==> config.mk <==
export PLATFORM = ihp-sg13g2
export DESIGN_NAME = cpu_sequencer
export DESIGN_NICKNAME = d
export VERILOG_FILES = /design/src/rtl/cpu_sequencer.sv
export SDC_FILE = /design/constraint.sdc
export NUM_CORES = 1
export LEC_CHECK = 0
export BUFFER_PORTS_ARGS = -buffer_cell sg13g2_buf_2
export CORE_MARGIN = 25
export CORE_UTILIZATION = 50
export DETAILED_ROUTE_END_ITERATION = 8
export PLACE_DENSITY = 0.89
export SLEW_MARGIN = 25
export SYNTH_ARGS = -nofsm -noshare
export SYNTH_HDL_FRONTEND = slang
export SYNTH_SLANG_ARGS = --single-unit
==> constraint.sdc <==
create_clock -name clk -period 1.8 [get_ports clk]
set_input_delay 0.36 -clock clk [delete_from_list [all_inputs] [get_ports clk]]
set_output_delay 0.36 -clock clk [all_outputs]
set_load 0.03 [all_outputs]
==> src/rtl/cpu_sequencer.sv <==
// Control-state generator for the accumulator CPU: sequences FETCH/EXEC1/EXEC2,
// latches the opcode, handles run / single-step / halt and keeps debug counters.
//
// state   | meaning
// --------+-----------------------------------------------------------
// S_IDLE  | waiting for run or a step pulse; no cycles counted
// S_FETCH | opcode on ram_q is captured into IR
// S_EXEC1 | first execute cycle; may halt, extend, overlap-fetch or finish
// S_EXEC2 | second execute cycle for instructions the decoder flags EXTRA
// S_HALT  | STP executed; absorbing until reset
module cpu_sequencer #(
   parameter int DATA_W = 16,
   parameter int CNT_W  = 16
) (
   input  logic              clk,
   input  logic              reset,
   input  logic              run,
   input  logic              step,
   input  logic              EXTRA,
   input  logic              TF,
   input  logic [DATA_W-1:0] ram_q,
   output logic              FETCH,
   output logic              EXEC1,
   output logic              EXEC2,
   output logic [3:0]        IR,
   output logic              IR_LOAD,
   output logic              halted,
   output logic              busy,
   output logic [CNT_W-1:0]  cycle_count,
   output logic [CNT_W-1:0]  instr_count
);

   localparam logic [3:0] OP_STP = 4'b0111;
   localparam logic [CNT_W-1:0] CNT_MAX = {CNT_W{1'b1}};

   typedef enum logic [2:0] {
      S_IDLE  = 3'd0,
      S_FETCH = 3'd1,
      S_EXEC1 = 3'd2,
      S_EXEC2 = 3'd3,
      S_HALT  = 3'd4
   } state_t;

   state_t state;
   state_t next_state;
   logic   step_flag;
   logic   step_flag_next;
   logic   stop_after_instr;
   logic [3:0] opcode;

   // Only the opcode field of the memory word matters here.
   logic ram_q_unused;
   assign ram_q_unused = ^ram_q[DATA_W-5:0];
   assign opcode       = ram_q[DATA_W-1 -: 4];

   // A completed instruction returns to IDLE when single-stepping or when run has dropped.
   assign stop_after_instr = step_flag | ~run;

   // State register and step-mode flag.
   always_ff @(posedge clk or posedge reset) begin
      if (reset) begin
         state     <= S_IDLE;
         step_flag <= 1'b0;
      end else begin
         state     <= next_state;
         step_flag <= step_flag_next;
      end
   end

   // Next-state and IR load decision; overlapped fetch stays in EXEC1.
   always_comb begin
      next_state     = state;
      step_flag_next = step_flag;
      IR_LOAD        = 1'b0;
      case (state)
         S_IDLE: begin
            if (run) begin
               next_state     = S_FETCH;
               step_flag_next = 1'b0;
            end else if (step) begin
               next_state     = S_FETCH;
               step_flag_next = 1'b1;
            end
         end
         S_FETCH: begin
            IR_LOAD    = 1'b1;
            next_state = S_EXEC1;
         end
         S_EXEC1: begin
            if (IR == OP_STP) begin
               next_state = S_HALT;
            end else if (EXTRA) begin
               next_state = S_EXEC2;
            end else if (stop_after_instr) begin
               next_state = S_IDLE;
            end else if (TF) begin
               IR_LOAD    = 1'b1;
               next_state = S_EXEC1;
            end else begin
               next_state = S_FETCH;
            end
         end
         S_EXEC2: begin
            next_state = stop_after_instr ? S_IDLE : S_FETCH;
         end
         S_HALT: begin
            next_state = S_HALT;
         end
         default: begin
            next_state = S_IDLE;
         end
      endcase
   end

   // Registered state decodes, loaded from next_state so they align with state.
   always_ff @(posedge clk or posedge reset) begin
      if (reset) begin
         FETCH  <= 1'b0;
         EXEC1  <= 1'b0;
         EXEC2  <= 1'b0;
         halted <= 1'b0;
         busy   <= 1'b0;
      end else begin
         FETCH  <= (next_state == S_FETCH);
         EXEC1  <= (next_state == S_EXEC1);
         EXEC2  <= (next_state == S_EXEC2);
         halted <= (next_state == S_HALT);
         busy   <= (next_state != S_IDLE) && (next_state != S_HALT);
      end
   end

   // Instruction register captures the opcode field on every IR load.
   always_ff @(posedge clk or posedge reset) begin
      if (reset) begin
         IR <= 4'b0000;
      end else if (IR_LOAD) begin
         IR <= opcode;
      end
   end

   // Saturating debug counters: active cycles and loaded opcodes.
   always_ff @(posedge clk or posedge reset) begin
      if (reset) begin
         cycle_count <= '0;
         instr_count <= '0;
      end else begin
         if (busy && (cycle_count != CNT_MAX)) begin
            cycle_count <= cycle_count + 1'b1;
         end
         if (IR_LOAD && (instr_count != CNT_MAX)) begin
            instr_count <= instr_count + 1'b1;
         end
      end
   end

endmodule

==> results of run 1 <==
-- power by group through the flow --
stage	clock, mW	sequential (mW)	combinational, mW
after floorplan	0	2.06	0.410
after global placement	0	1.88	0.891
after detailed placement	0	1.90	0.919
after CTS	0.406	1.88	0.917
after global routing	0.439	1.92	0.981
final	0.393	1.88	0.902
-- worst paths after layout --
kind	slack [ns]	cells past startpoint	from	end
max reg2reg	0.40	7	state[1]	instr_count[14]
min in group asynchronous	0.46	2	reset	EXEC1
max in group asynchronous	1.07	3	reset	instr_count[15]
max	0.26	5	state[1]	IR_LOAD
min reg2reg	0.30	1	instr_count[3]	instr_count[3]
min	0.30	2	run	step_flag
-- worst max-delay path, stage by stage, from the launching register on --
cell and delay, ns:
sg13g2_dfrbpq_1 0.27, sg13g2_nand3b_1 0.13, sg13g2_a21o_1 0.12, sg13g2_a221oi_1 0.13, sg13g2_buf_2 0.16, sg13g2_buf_2 0.14
-- sequential cells by signal, indices dropped and copies added, names as in the netlist --
register / cells
EXEC2: 1
halted: 1
instr_count: 16
state: 2
IR: 4
FETCH: 1
EXEC1: 1
busy: 1
cycle_count: 16
step_flag: 1
-- cell usage after synthesis (all sizes together) (4+ instances only) --
cell type | number | area [µm²]
nor2 | 12 | 87.1
nand2b | 7 | 63.5
and4 | 6 | 88.9
nor2b | 8 | 72.6
mux2 | 9 | 165
inv | 7 | 38.1
nand4 | 11 | 120
nand2 | 13 | 94.3
a21oi | 16 | 145
dfrbpq | 44 | 2160
o21ai | 4 | 36.3
and2 | 6 | 54.4
xnor2 | 18 | 261
nand3 | 18 | 163
-- cell usage in the layout, fill, tap and decap left out, drive strengths merged --
cell / instances
nor4: 1
nand2: 13
nand3b: 2
nand4: 11
or2: 1
a22oi: 1
nor3: 3
a21o: 3
inv: 11
nand3: 18
a21oi: 16
nand2b: 7
mux2: 9
dfrbpq: 44
and4: 6
nor2: 12
buf: 73
o21ai: 4
and2: 6
xnor2: 18
nor2b: 8
a221oi: 1
-- through the flow --
step	worst slack (ns)	total power, mW	hold WS [ns]	utilization [%]
final	0.259	3.18	0.295	62.0
after global routing	0.159	3.34	0.281	62.0
after CTS	0.263	3.21	0.289	62.0
after detailed placement	0.259	2.81	0.284	59.8
after global placement	0.290	2.77	0.283	59.8
after floorplan	0.390	2.47	0.277	-
-- metal layers --
metal   track usage, %  vias to the layer above
Metal5               0                        -
Metal4               0                        0
Metal2            12.9                      670
Metal1               -                      866
Metal3            8.06                       21
-- layout make-up --
class / instances / share of cell area, %
clock buffer: 9 / 2.97
clock inverter: 4 / 0.494
inverter: 7 / 0.865
multi-input combinational: 140 / 34.0
sequential: 44 / 48.9
timing repair buffer: 64 / 12.7
-- cells by family after synthesis --
| family | after synthesis | share of synthesized area (%) |
|---|---|---|
| compound gates | 25 | 6.59 |
| xor+xnor | 18 | 7.03 |
| buf+inv | 10 | 1.61 |
| flops | 44 | 58.0 |
| mux | 9 | 4.45 |
| simple gates | 88 | 22.3 |
==> load_flow_metrics.sql, run 1 <==
INSERT INTO impl_metrics (metric_group, metric, value, unit) VALUES
('critical_path', 'worst_endpoint_required_time', '1.44', 'ns'),
('finish', 'sequential_cell_area', '2160', 'µm²'),
('clock_network', 'clock_tree_buf_depth', '2', ''),
('timing', 'period_share', '85.6', '%'),
('timing', 'slew-limit-headroom', '91.0', '%'),
('route', 'via_count', '1557', ''),
('global_routing', 'largest_net_degree_at_the_start_of_global_routing', '9', ''),
('clock_network', 'deepest_level_of_the_cts_h_tree', '3', ''),
('timing', 'final_max_slew_viol_count', '0', ''),
('floorplanning', 'die_y', '136', 'µm'),
('pwr', 'power.ir.vdd_worst', '12.0', 'mV'),
('floorplanning', 'placementRows', '22', ''),
('timing', 'timing.setup.tns', '0', 'ns'),
('pwr', 'power.clock.fraction', '12.4', '%'),
('timing', 'grt_setup_unrepaired', 'false', ''),
('finish', 'final-instance-count-excl-fill', '268', ''),
('synthesis', 'synth_top_flop_cell', 'sg13g2_dfrbpq_1', ''),
('timing', 'number_of_max_fanout_violations_in_the_final_report', '0', ''),
('clock_network', 'post_cts_setup_bufs', '0', ''),
('route', 'metal3_wirelength', '2.99', 'mm'),
('route', 'wl_metal4', '61', 'µm'),
('place', 'port_buffers', '51', ''),
('floorplanning', 'initial_utilization', '52.3', '%'),
('route', 'drt_iter0_markers', '87', ''),
('finish', 'n_fill_cell', '368', ''),
('global_routing', 'antenna_found_initial', '0', ''),
('hold_path', 'hold_path_class', 'primary input to flip-flop', ''),
('global_routing', 'groute.usage.overall', '5.10', '%'),
('clock_network', 'cts_made_buffers', '9', ''),
('synthesis', 'ys_seq_area_share', '58.0', '%'),
('critical_path', 'crit_path_max_fanout', '7', ''),
('critical_path', 'endpoint_kind', 'primary output', ''),
('place', 'finalWeightedCongestion', '0.517', ''),
('critical_path', 'setup.worst_path.start_class', 'flip-flop', ''),
('timing', 'finClkSkew', '0.00380', 'ns'),
('route', 'post_drt_wl_per_cell', '24.6', 'µm'),
('floorplanning', 'core_region_area', '7110', 'µm²'),
('timing', 'finalCriticalPeriod', '1.54', 'ns'),
('route', 'vias_per_inst', '5.81', ''),
('synthesis', 'number_of_register_bits_inferred_by_synthesis', '44', ''),
('critical_path', 'worst_ep_arrival_time', '1.18', 'ns'),
('finish', 'antenna_cells_inserted', '0', ''),
('clock_network', 'cts_hold_buf', '0', ''),
('clock_network', 'clock_latency', '0.23', 'ns'),
('route', 'finalWirelength', '6.59', 'mm'),
('finish', 'drive_above_1_share', '23.9', '%'),
('outcome', 'outcome', 'complete, no violations', ''),
('pwr', 'power.share.switching', '28.7', '%'),
('place', 'post-dp-hpwl', '5.26', 'mm'),
('synthesis', 'netlist_area', '3710', 'µm²'),
('synthesis', 'syn_area_per_cell', '19.1', 'µm²'),
('flow_run', 'cap_violations', '0', ''),
('place', 'number_of_placed_instances_taps_included', '255', ''),
('route', 'wl_metal2', '3.54', 'mm'),
('route', 'routed.top_layer', 'Metal4', ''),
('timing', 'final-hold-violation-count', '0', ''),
('synthesis', 'post_synth_num_cell_types', '24', ''),
('floorplanning', 'io-pin-count', '64', ''),
('floorplanning', 'die_width', '136', 'µm'),
('synthesis', 'synthesis.instances', '194', ''),
('pwr', 'seq_power_share', '59.2', '%'),
('timing', 'actual_transition_at_the_worst_max_transition_pin', '0.227', 'ns'),
('pwr', 'power.density_cell_area', '721', 'nW/µm²'),
('finish', 'flow.area_growth_from_synthesis', '18.6', '%'),
('clock_network', 'clockRootBuffer', 'sg13g2_buf_4', ''),
('critical_path', 'timing.setup.critical_path_class', 'flip-flop to primary output', ''),
('finish', 'post-route-cell-area', '4400', 'µm²'),
('pwr', 'p_switching', '0.911', 'mW'),
('route', 'drtPass1Iterations', '4', ''),
('place', 'placed_area', '4250', 'µm²'),
('floorplanning', 'design.die.area', '18500', 'µm²');
Power figures use the tool's default switching activity.
==> run 2, diff against run 1 <==
--- a/config.mk
+++ b/config.mk
@@ -5,11 +5,11 @@
 export SDC_FILE = /design/constraint.sdc
 export NUM_CORES = 1
 export LEC_CHECK = 0
-export BUFFER_PORTS_ARGS = -buffer_cell sg13g2_buf_2
 export CORE_MARGIN = 25
 export CORE_UTILIZATION = 50
 export DETAILED_ROUTE_END_ITERATION = 8
-export PLACE_DENSITY = 0.89
+export DONT_BUFFER_PORTS = 1
+export PLACE_DENSITY = 0.79
 export SLEW_MARGIN = 25
 export SYNTH_ARGS = -nofsm -noshare
 export SYNTH_HDL_FRONTEND = slang
==> constraint.sdc (replaced) <==
create_clock -name clk -period 1.8 [get_ports clk]
set_input_delay 0.09 -clock clk [delete_from_list [all_inputs] [get_ports clk]]
set_output_delay 0.09 -clock clk [all_outputs]
set_load 0.03 [all_outputs]
==> run 2 against run 1 <==
  * Largest cell class unchanged
  * Highest routed layer unchanged
  * Critical path depth is 1 higher
  * Combinational power fell by 32%
  * First-iteration DRC count increased by 76%
  * Largest power group unchanged
  * Final cell count decreased by 15%
  * Cell area shrank 6.7%
  * Fmax down 3.8%
  * Critical endpoint unchanged
  * Clock-buffer cell count unchanged
  * Worst hold slack got worse by 0.21 ns
==> load_flow_metrics.sql, run 2 (same netlist as run 1, synthesis figures left out) <==
INSERT INTO impl_metrics (metric_group, metric, value, unit) VALUES
('clock_network', 'numClockSinks', '44', ''),
('clock_network', 'post_cts.resized_instances', '0', ''),
('route', 'metal3_wirelength', '2.96', 'mm'),
('floorplanning', 'design.die.area', '18500', 'µm²'),
('critical_path', 'critical_path.reg2reg.startpoint', 'IR[3]', ''),
('critical_path', 'worst_endpoint_required_time', '1.71', 'ns'),
('clock_network', 'clock_tree_buf_depth', '2', ''),
('floorplanning', 'io-pin-count', '64', ''),
('finish', 'flow.area_growth_from_synthesis', '10.6', '%'),
('finish', 'multi_input_area', '1500', 'µm²'),
('floorplanning', 'placementRows', '22', ''),
('critical_path', 'crit_path_top_delay_cell', 'sg13g2_dfrbpq_1', ''),
('timing', 'grt_setup_unrepaired', 'false', ''),
('hold_path', 'min_path_cells', '3', ''),
('pwr', 'design_power_total', '3.06', 'mW'),
('critical_path', 'r2r_setup_slack', '0.37', 'ns'),
('critical_path', 'worst_setup_path_startpoint', 'IR[3]', ''),
('finish', 'antenna_cells_inserted', '0', ''),
('global_routing', 'total_gr_overflow', '0', ''),
('critical_path', 'timing.setup.critical_path_class', 'flip-flop to primary output', ''),
('place', 'post-dp-hpwl', '5.00', 'mm'),
('hold_path', 'min_from', 'TF', ''),
('place', 'finalWeightedCongestion', '0.520', ''),
('timing', 'finClkSkew', '0.00498', 'ns'),
('global_routing', 'antenna_found_initial', '0', ''),
('critical_path', 'setup.worst_path.start_class', 'flip-flop', ''),
('global_routing', 'grt_pass1_wl', '10.1', 'mm'),
('route', 'remaining_drc_errors', '0', ''),
('route', 'via_count', '1461', ''),
('route', 'detail-route-antenna-nets', '0', ''),
('timing', 'final_max_slew_viol_count', '0', ''),
('route', 'finalWirelength', '6.44', 'mm'),
('global_routing', 'largest_net_degree_at_the_start_of_global_routing', '9', ''),
('floorplanning', 'taps', '0', ''),
('pwr', 'power.density_cell_area', '746', 'nW/µm²'),
('critical_path', 'worst_ep_arrival_time', '1.51', 'ns'),
('critical_path', 'cp_slowest_stage_delay', '0.29', 'ns'),
('finish', 'post-route-cell-area', '4110', 'µm²'),
('critical_path', 'worst_r2r_path_depth', '6', ''),
('finish', 'nNetsFinal', '249', ''),
('place', 'port_buffers', '0', ''),
('timing', 'fmaxAchievable', '624', 'MHz'),
('timing', 'setup_violations', '0', ''),
('route', 'post_drt_wl_per_cell', '28.1', 'µm'),
('floorplanning', 'die_y', '136', 'µm'),
('route', 'vias_per_inst', '6.38', ''),
('clock_network', 'clock_latency', '0.23', 'ns'),
('critical_path', 'critical_path.reg2reg.endpoint', 'instr_count[13]', ''),
('finish', 'largest_registers', 'cycle_count (16), instr_count (16), IR (4)', ''),
('flow_run', 'cap_violations', '0', ''),
('finish', 'sequential_cell_area', '2160', 'µm²'),
('pwr', 'power.ir.vdd_worst', '7.43', 'mV'),
('floorplanning', 'die_width', '136', 'µm'),
('finish', 'share_of_the_core_filled_with_cells_in_the_final_layout', '57.8', '%'),
('hold_path', 'hold_path_class', 'primary input to flip-flop', ''),
('pwr', 'power_leakage', '212', 'nW'),
('global_routing', 'number_of_global_route_vias_before_repair', '1521', ''),
('clock_network', 'cts.reportedPaths.clkPinSlew', '0.04', 'ns'),
('finish', 'drive_above_1_share', '6.11', '%'),
('critical_path', 'critical_path.n_buffers_inverters', '3', ''),
('critical_path', 'cp_top_family', 'buffers and inverters', ''),
('timing', 'timing.setup.tns', '0', 'ns'),
('finish', 'n_fill_cell', '351', ''),
('route', 'drtPass1Iterations', '4', ''),
('finish', 'most_frequent_standard_cell_in_the_layout_excluding_fill_and_tap_cells', 'sg13g2_dfrbpq_1', ''),
('timing', 'actual_transition_at_the_worst_max_transition_pin', '0.293', 'ns'),
('critical_path', 'crit_path_max_fanout', '7', ''),
('timing', 'finalCriticalPeriod', '1.60', 'ns'),
('clock_network', 'tritoncts', 'done', ''),
('place', 'placed_area', '3840', 'µm²'),
('clock_network', 'cts_hold_buf', '7', ''),
('finish', 'final-instance-count-excl-fill', '229', ''),
('critical_path', 'cp_cell_sequence', 'nor2b_1 -> a21o_1 -> a221oi_1 -> buf_2 -> buf_1 -> buf_1', ''),
('clock_network', 'post_cts_setup_bufs', '0', ''),
('clock_network', 'clockRootBuffer', 'sg13g2_buf_4', ''),
('timing', 'number_of_max_fanout_violations_in_the_final_report', '0', ''),
('outcome', 'outcome', 'complete, no violations', ''),
('timing', 'final.hold.worst_slack', '0.0809', 'ns'),
('clock_network', 'cts_made_buffers', '9', ''),
('route', 'wl_metal4', '115', 'µm'),
('floorplanning', 'core_region_area', '7110', 'µm²'),
('place', 'number_of_placed_instances_taps_included', '209', ''),
('timing', 'period_share', '89.0', '%'),
('hold_path', 'holdPathEnd', 'busy', ''),
('critical_path', 'worst_path_most_repeated_cell', 'sg13g2_buf_1', ''),
('route', 'wl_metal2', '3.36', 'mm'),
('clock_network', 'deepest_level_of_the_cts_h_tree', '3', ''),
('place', 'place_ws', '0.336', 'ns'),
('critical_path', 'endpoint_kind', 'primary output', ''),
('global_routing', 'groute.usage.overall', '5.09', '%'),
('floorplanning', 'initial_utilization', '52.3', '%'),
('timing', 'slew-limit-headroom', '88.3', '%'),
('timing', 'layout_setup_ws', '0.197', 'ns'),
('route', 'drt_iter0_markers', '153', ''),
('finish', 'layout.cells.most_common_list', '44 x sg13g2_dfrbpq_1, 18 x sg13g2_nand3_1, 18 x sg13g2_xnor2_1, 16 x sg13g2_a21oi_1, 16 x sg13g2_buf_1', ''),
('timing', 'final-hold-violation-count', '0', '');
## run 2: changes by cell type in the layout (fill, tap and decap cells not counted), sizes merged
cell,delta
buf,-46
dlygate4sd3,+7
## run 2: metal layers
metal	global-route usage, %	up-vias	share of wire [%]
Metal5	0	-	0
Metal3	7.96	24	46
Metal4	0	0	1.8
Metal1	-	788	-
Metal2	13.0	649	52
## run 2: worst max-delay path by stage
stage | slack [ns] | cells past startpoint | endpoint
after floorplan | 0.39 | 5 | cycle_count[14]
after global placement | 0.37 | 6 | instr_count[13]
after detailed placement | 0.34 | 6 | instr_count[13]
after CTS | 0.14 | 6 | IR_LOAD
after global routing | 0.03 | 6 | IR_LOAD
final | 0.20 | 6 | IR_LOAD
## run 2: cell type report
| type | count | share of cell area (%) |
|---|---|---|
| clock buffers | 9 | 3.18 |
| multi-input cells | 140 | 36.5 |
| repair buffers | 25 | 6.40 |
| inverters | 7 | 0.928 |
| clock inverters | 4 | 0.530 |
| flip-flops and latches | 44 | 52.5 |
## run 2: power by group
part           switching, mW  internal (mW)
Sequential             0.353           1.70
Clock                  0.204          0.190
Combinational          0.323          0.291
## run 2: tightest hold or removal path: cells and delay by family
kind,cells,cell delay (ns)
compound gates,1,0.06
simple gates,2,0.13
==> run 3, diff against run 2 <==
--- a/config.mk
+++ b/config.mk
@@ -9,7 +9,7 @@
 export CORE_UTILIZATION = 50
 export DETAILED_ROUTE_END_ITERATION = 8
 export DONT_BUFFER_PORTS = 1
-export PLACE_DENSITY = 0.79
+export PLACE_DENSITY = 0.82
 export SLEW_MARGIN = 25
 export SYNTH_ARGS = -nofsm -noshare
 export SYNTH_HDL_FRONTEND = slang
==> constraint.sdc (replaced) <==
create_clock -name clk -period 1.35 [get_ports clk]
set_input_delay 0.0675 -clock clk [delete_from_list [all_inputs] [get_ports clk]]
set_output_delay 0.0675 -clock clk [all_outputs]
set_load 0.03 [all_outputs]
==> run 3 against run 2 <==
  * Via count up 11%
  * Clock-buffer cell count up 3
  * Wire length up 7.4%
  * First-iteration DRC count down 38%
==> load_flow_metrics.sql, run 3 (same netlist as run 1, synthesis figures left out) <==
INSERT INTO impl_metrics (metric_group, metric, value, unit) VALUES
('outcome', 'outcome', 'complete, no violations', ''),
('timing', 'actual_transition_at_the_worst_max_transition_pin', '0.242', 'ns'),
('timing', 'fmaxAchievable', '777', 'MHz'),
('route', 'remaining_drc_errors', '0', ''),
('floorplanning', 'io-pin-count', '64', ''),
('finish', 'flow.area_growth_from_synthesis', '20.1', '%'),
('global_routing', 'number_of_global_route_vias_before_repair', '1691', ''),
('floorplanning', 'initial_utilization', '52.3', '%'),
('finish', 'drive_above_1_share', '9.23', '%'),
('clock_network', 'clockRootBuffer', 'sg13g2_buf_4', ''),
('place', 'port_buffers', '0', ''),
('clock_network', 'deepest_level_of_the_cts_h_tree', '3', ''),
('global_routing', 'total_gr_overflow', '0', ''),
('critical_path', 'worst_ep_arrival_time', '1.40', 'ns'),
('critical_path', 'worst_endpoint_required_time', '1.46', 'ns'),
('finish', 'largest_registers', 'cycle_count (16), instr_count (16), IR (4)', ''),
('pwr', 'power.ir.vdd_worst', '8.53', 'mV'),
('global_routing', 'groute.usage.overall', '5.36', '%'),
('route', 'via_count', '1620', ''),
('timing', 'finalCriticalPeriod', '1.29', 'ns'),
('hold_path', 'hold_path_class', 'primary input to flip-flop', ''),
('global_routing', 'antenna_found_initial', '0', ''),
('timing', 'finClkSkew', '0.00766', 'ns'),
('finish', 'antenna_cells_inserted', '0', ''),
('finish', 'nNetsFinal', '288', ''),
('pwr', 'power_leakage', '190', 'nW'),
('route', 'post_drt_wl_per_cell', '25.5', 'µm'),
('timing', 'timing.setup.tns', '0', 'ns'),
('finish', 'layout.cells.most_common_list', '53 x sg13g2_buf_1, 39 x sg13g2_dfrbpq_1, 18 x sg13g2_nand3_1, 18 x sg13g2_xnor2_1, 15 x sg13g2_a21oi_1', ''),
('floorplanning', 'die_width', '136', 'µm'),
('timing', 'setup_violations', '0', ''),
('clock_network', 'numClockSinks', '44', ''),
('route', 'drtPass1Iterations', '4', ''),
('floorplanning', 'taps', '0', ''),
('critical_path', 'timing.setup.critical_path_class', 'flip-flop to flip-flop', ''),
('pwr', 'design_power_total', '4.37', 'mW'),
('flow_run', 'cap_violations', '0', ''),
('floorplanning', 'placementRows', '22', ''),
('clock_network', 'clock_tree_buf_depth', '2', ''),
('route', 'detail-route-antenna-nets', '0', ''),
('place', 'post-dp-hpwl', '5.60', 'mm'),
('timing', 'grt_setup_unrepaired', 'true', ''),
('floorplanning', 'core_region_area', '7110', 'µm²'),
('route', 'drt_iter0_markers', '95', ''),
('critical_path', 'endpoint_kind', 'flip-flop', ''),
('global_routing', 'largest_net_degree_at_the_start_of_global_routing', '9', ''),
('route', 'finalWirelength', '6.91', 'mm'),
('global_routing', 'grt_pass1_wl', '10.8', 'mm'),
('timing', 'final_max_slew_viol_count', '0', ''),
('timing', 'number_of_max_fanout_violations_in_the_final_report', '0', ''),
('critical_path', 'crit_path_max_fanout', '6', ''),
('finish', 'final-instance-count-excl-fill', '271', ''),
('clock_network', 'clock_latency', '0.23', 'ns'),
('floorplanning', 'die_y', '136', 'µm'),
('critical_path', 'setup.worst_path.start_class', 'flip-flop', ''),
('timing', 'final-hold-violation-count', '0', ''),
('place', 'number_of_placed_instances_taps_included', '246', ''),
('place', 'placed_area', '4100', 'µm²'),
('finish', 'post-route-cell-area', '4460', 'µm²'),
('route', 'vias_per_inst', '5.98', ''),
('timing', 'period_share', '95.3', '%'),
('floorplanning', 'design.die.area', '18500', 'µm²'),
('clock_network', 'tritoncts', 'done', ''),
('timing', 'slew-limit-headroom', '90.3', '%'),
('clock_network', 'cts.reportedPaths.clkPinSlew', '0.04', 'ns'),
('finish', 'most_frequent_standard_cell_in_the_layout_excluding_fill_and_tap_cells', 'sg13g2_buf_1', ''),
('clock_network', 'cts_made_buffers', '9', ''),
('pwr', 'power.density_cell_area', '980', 'nW/µm²'),
('place', 'finalWeightedCongestion', '0.507', '');
==> run 3: metrics by stage <==
stage / util (%) / hold WS (ns) / worst slack, ns
final: 62.8 / 0.0492 / 0.0630
after global routing: 62.8 / 0.0309 / -0.00957
after CTS: 62.2 / 0.0316 / 0.0491
after detailed placement: 57.7 / 0.146 / 0.0476
after global placement: 57.7 / 0.143 / 0.0765
after floorplan: - / 0.139 / 0.000953
==> run 3: per-layer routing <==
layer | part of all wire (%) | routed length, µm | up-vias | global-route usage (%)
Metal1 | - | - | 866 | -
Metal2 | 53 | 3670 | 728 | 13.6
Metal3 | 46 | 3150 | 26 | 8.43
Metal4 | 1.4 | 95 | 0 | 0
Metal5 | 0 | 0 | - | 0
==> run 3: cell type report <==
class | instances | area (µm²)
Fill cell | 356 | 2640
Sequential cell | 44 | 2160
Multi-Input combinational cell | 140 | 1500
Timing Repair Buffer | 64 | 581
Clock buffer | 12 | 152
Inverter | 7 | 38.1
Clock inverter | 4 | 21.8
==> run 3: worst max-delay path: stages (launching register included) <==
cell and delay, ns:
sg13g2_dfrbpq_2 0.19, sg13g2_and4_2 0.21, sg13g2_nand4_1 0.15, sg13g2_buf_2 0.14, sg13g2_nor4_2 0.16, sg13g2_and2_1 0.15
sg13g2_mux2_2 0.18
==> run 3: report_power, final <==
part | switching, mW | internal, mW
clock network | 0.280 | 0.278
registers | 0.153 | 2.28
logic | 0.824 | 0.556
total | 1.26 | 3.11
==> run 3: final timing paths <==
path | from | endpoint | slack [ns] | cells past startpoint
min in group asynchronous | reset | state[1] | 0.10 | 1
max in group asynchronous | reset | instr_count[4] | 0.83 | 3
hold reg to reg | instr_count[10] | instr_count[10] | 0.32 | 1
hold / removal | run | state[0] | 0.05 | 2
setup reg to reg | busy | cycle_count[14] | 0.06 | 6
setup / recovery | busy | cycle_count[14] | 0.06 | 6
==> run 3: what timing repair did <==
action | in CTS | in global routing
gates resized for setup | 2 | 8
pin swaps | 0 | 3
hold buffers | 7 | 0
setup buffers | 1 | 2
hold endpoints to repair | 6 | 0
gates cloned | 0 | 0
endpoints found under the setup margin | 1 | 8
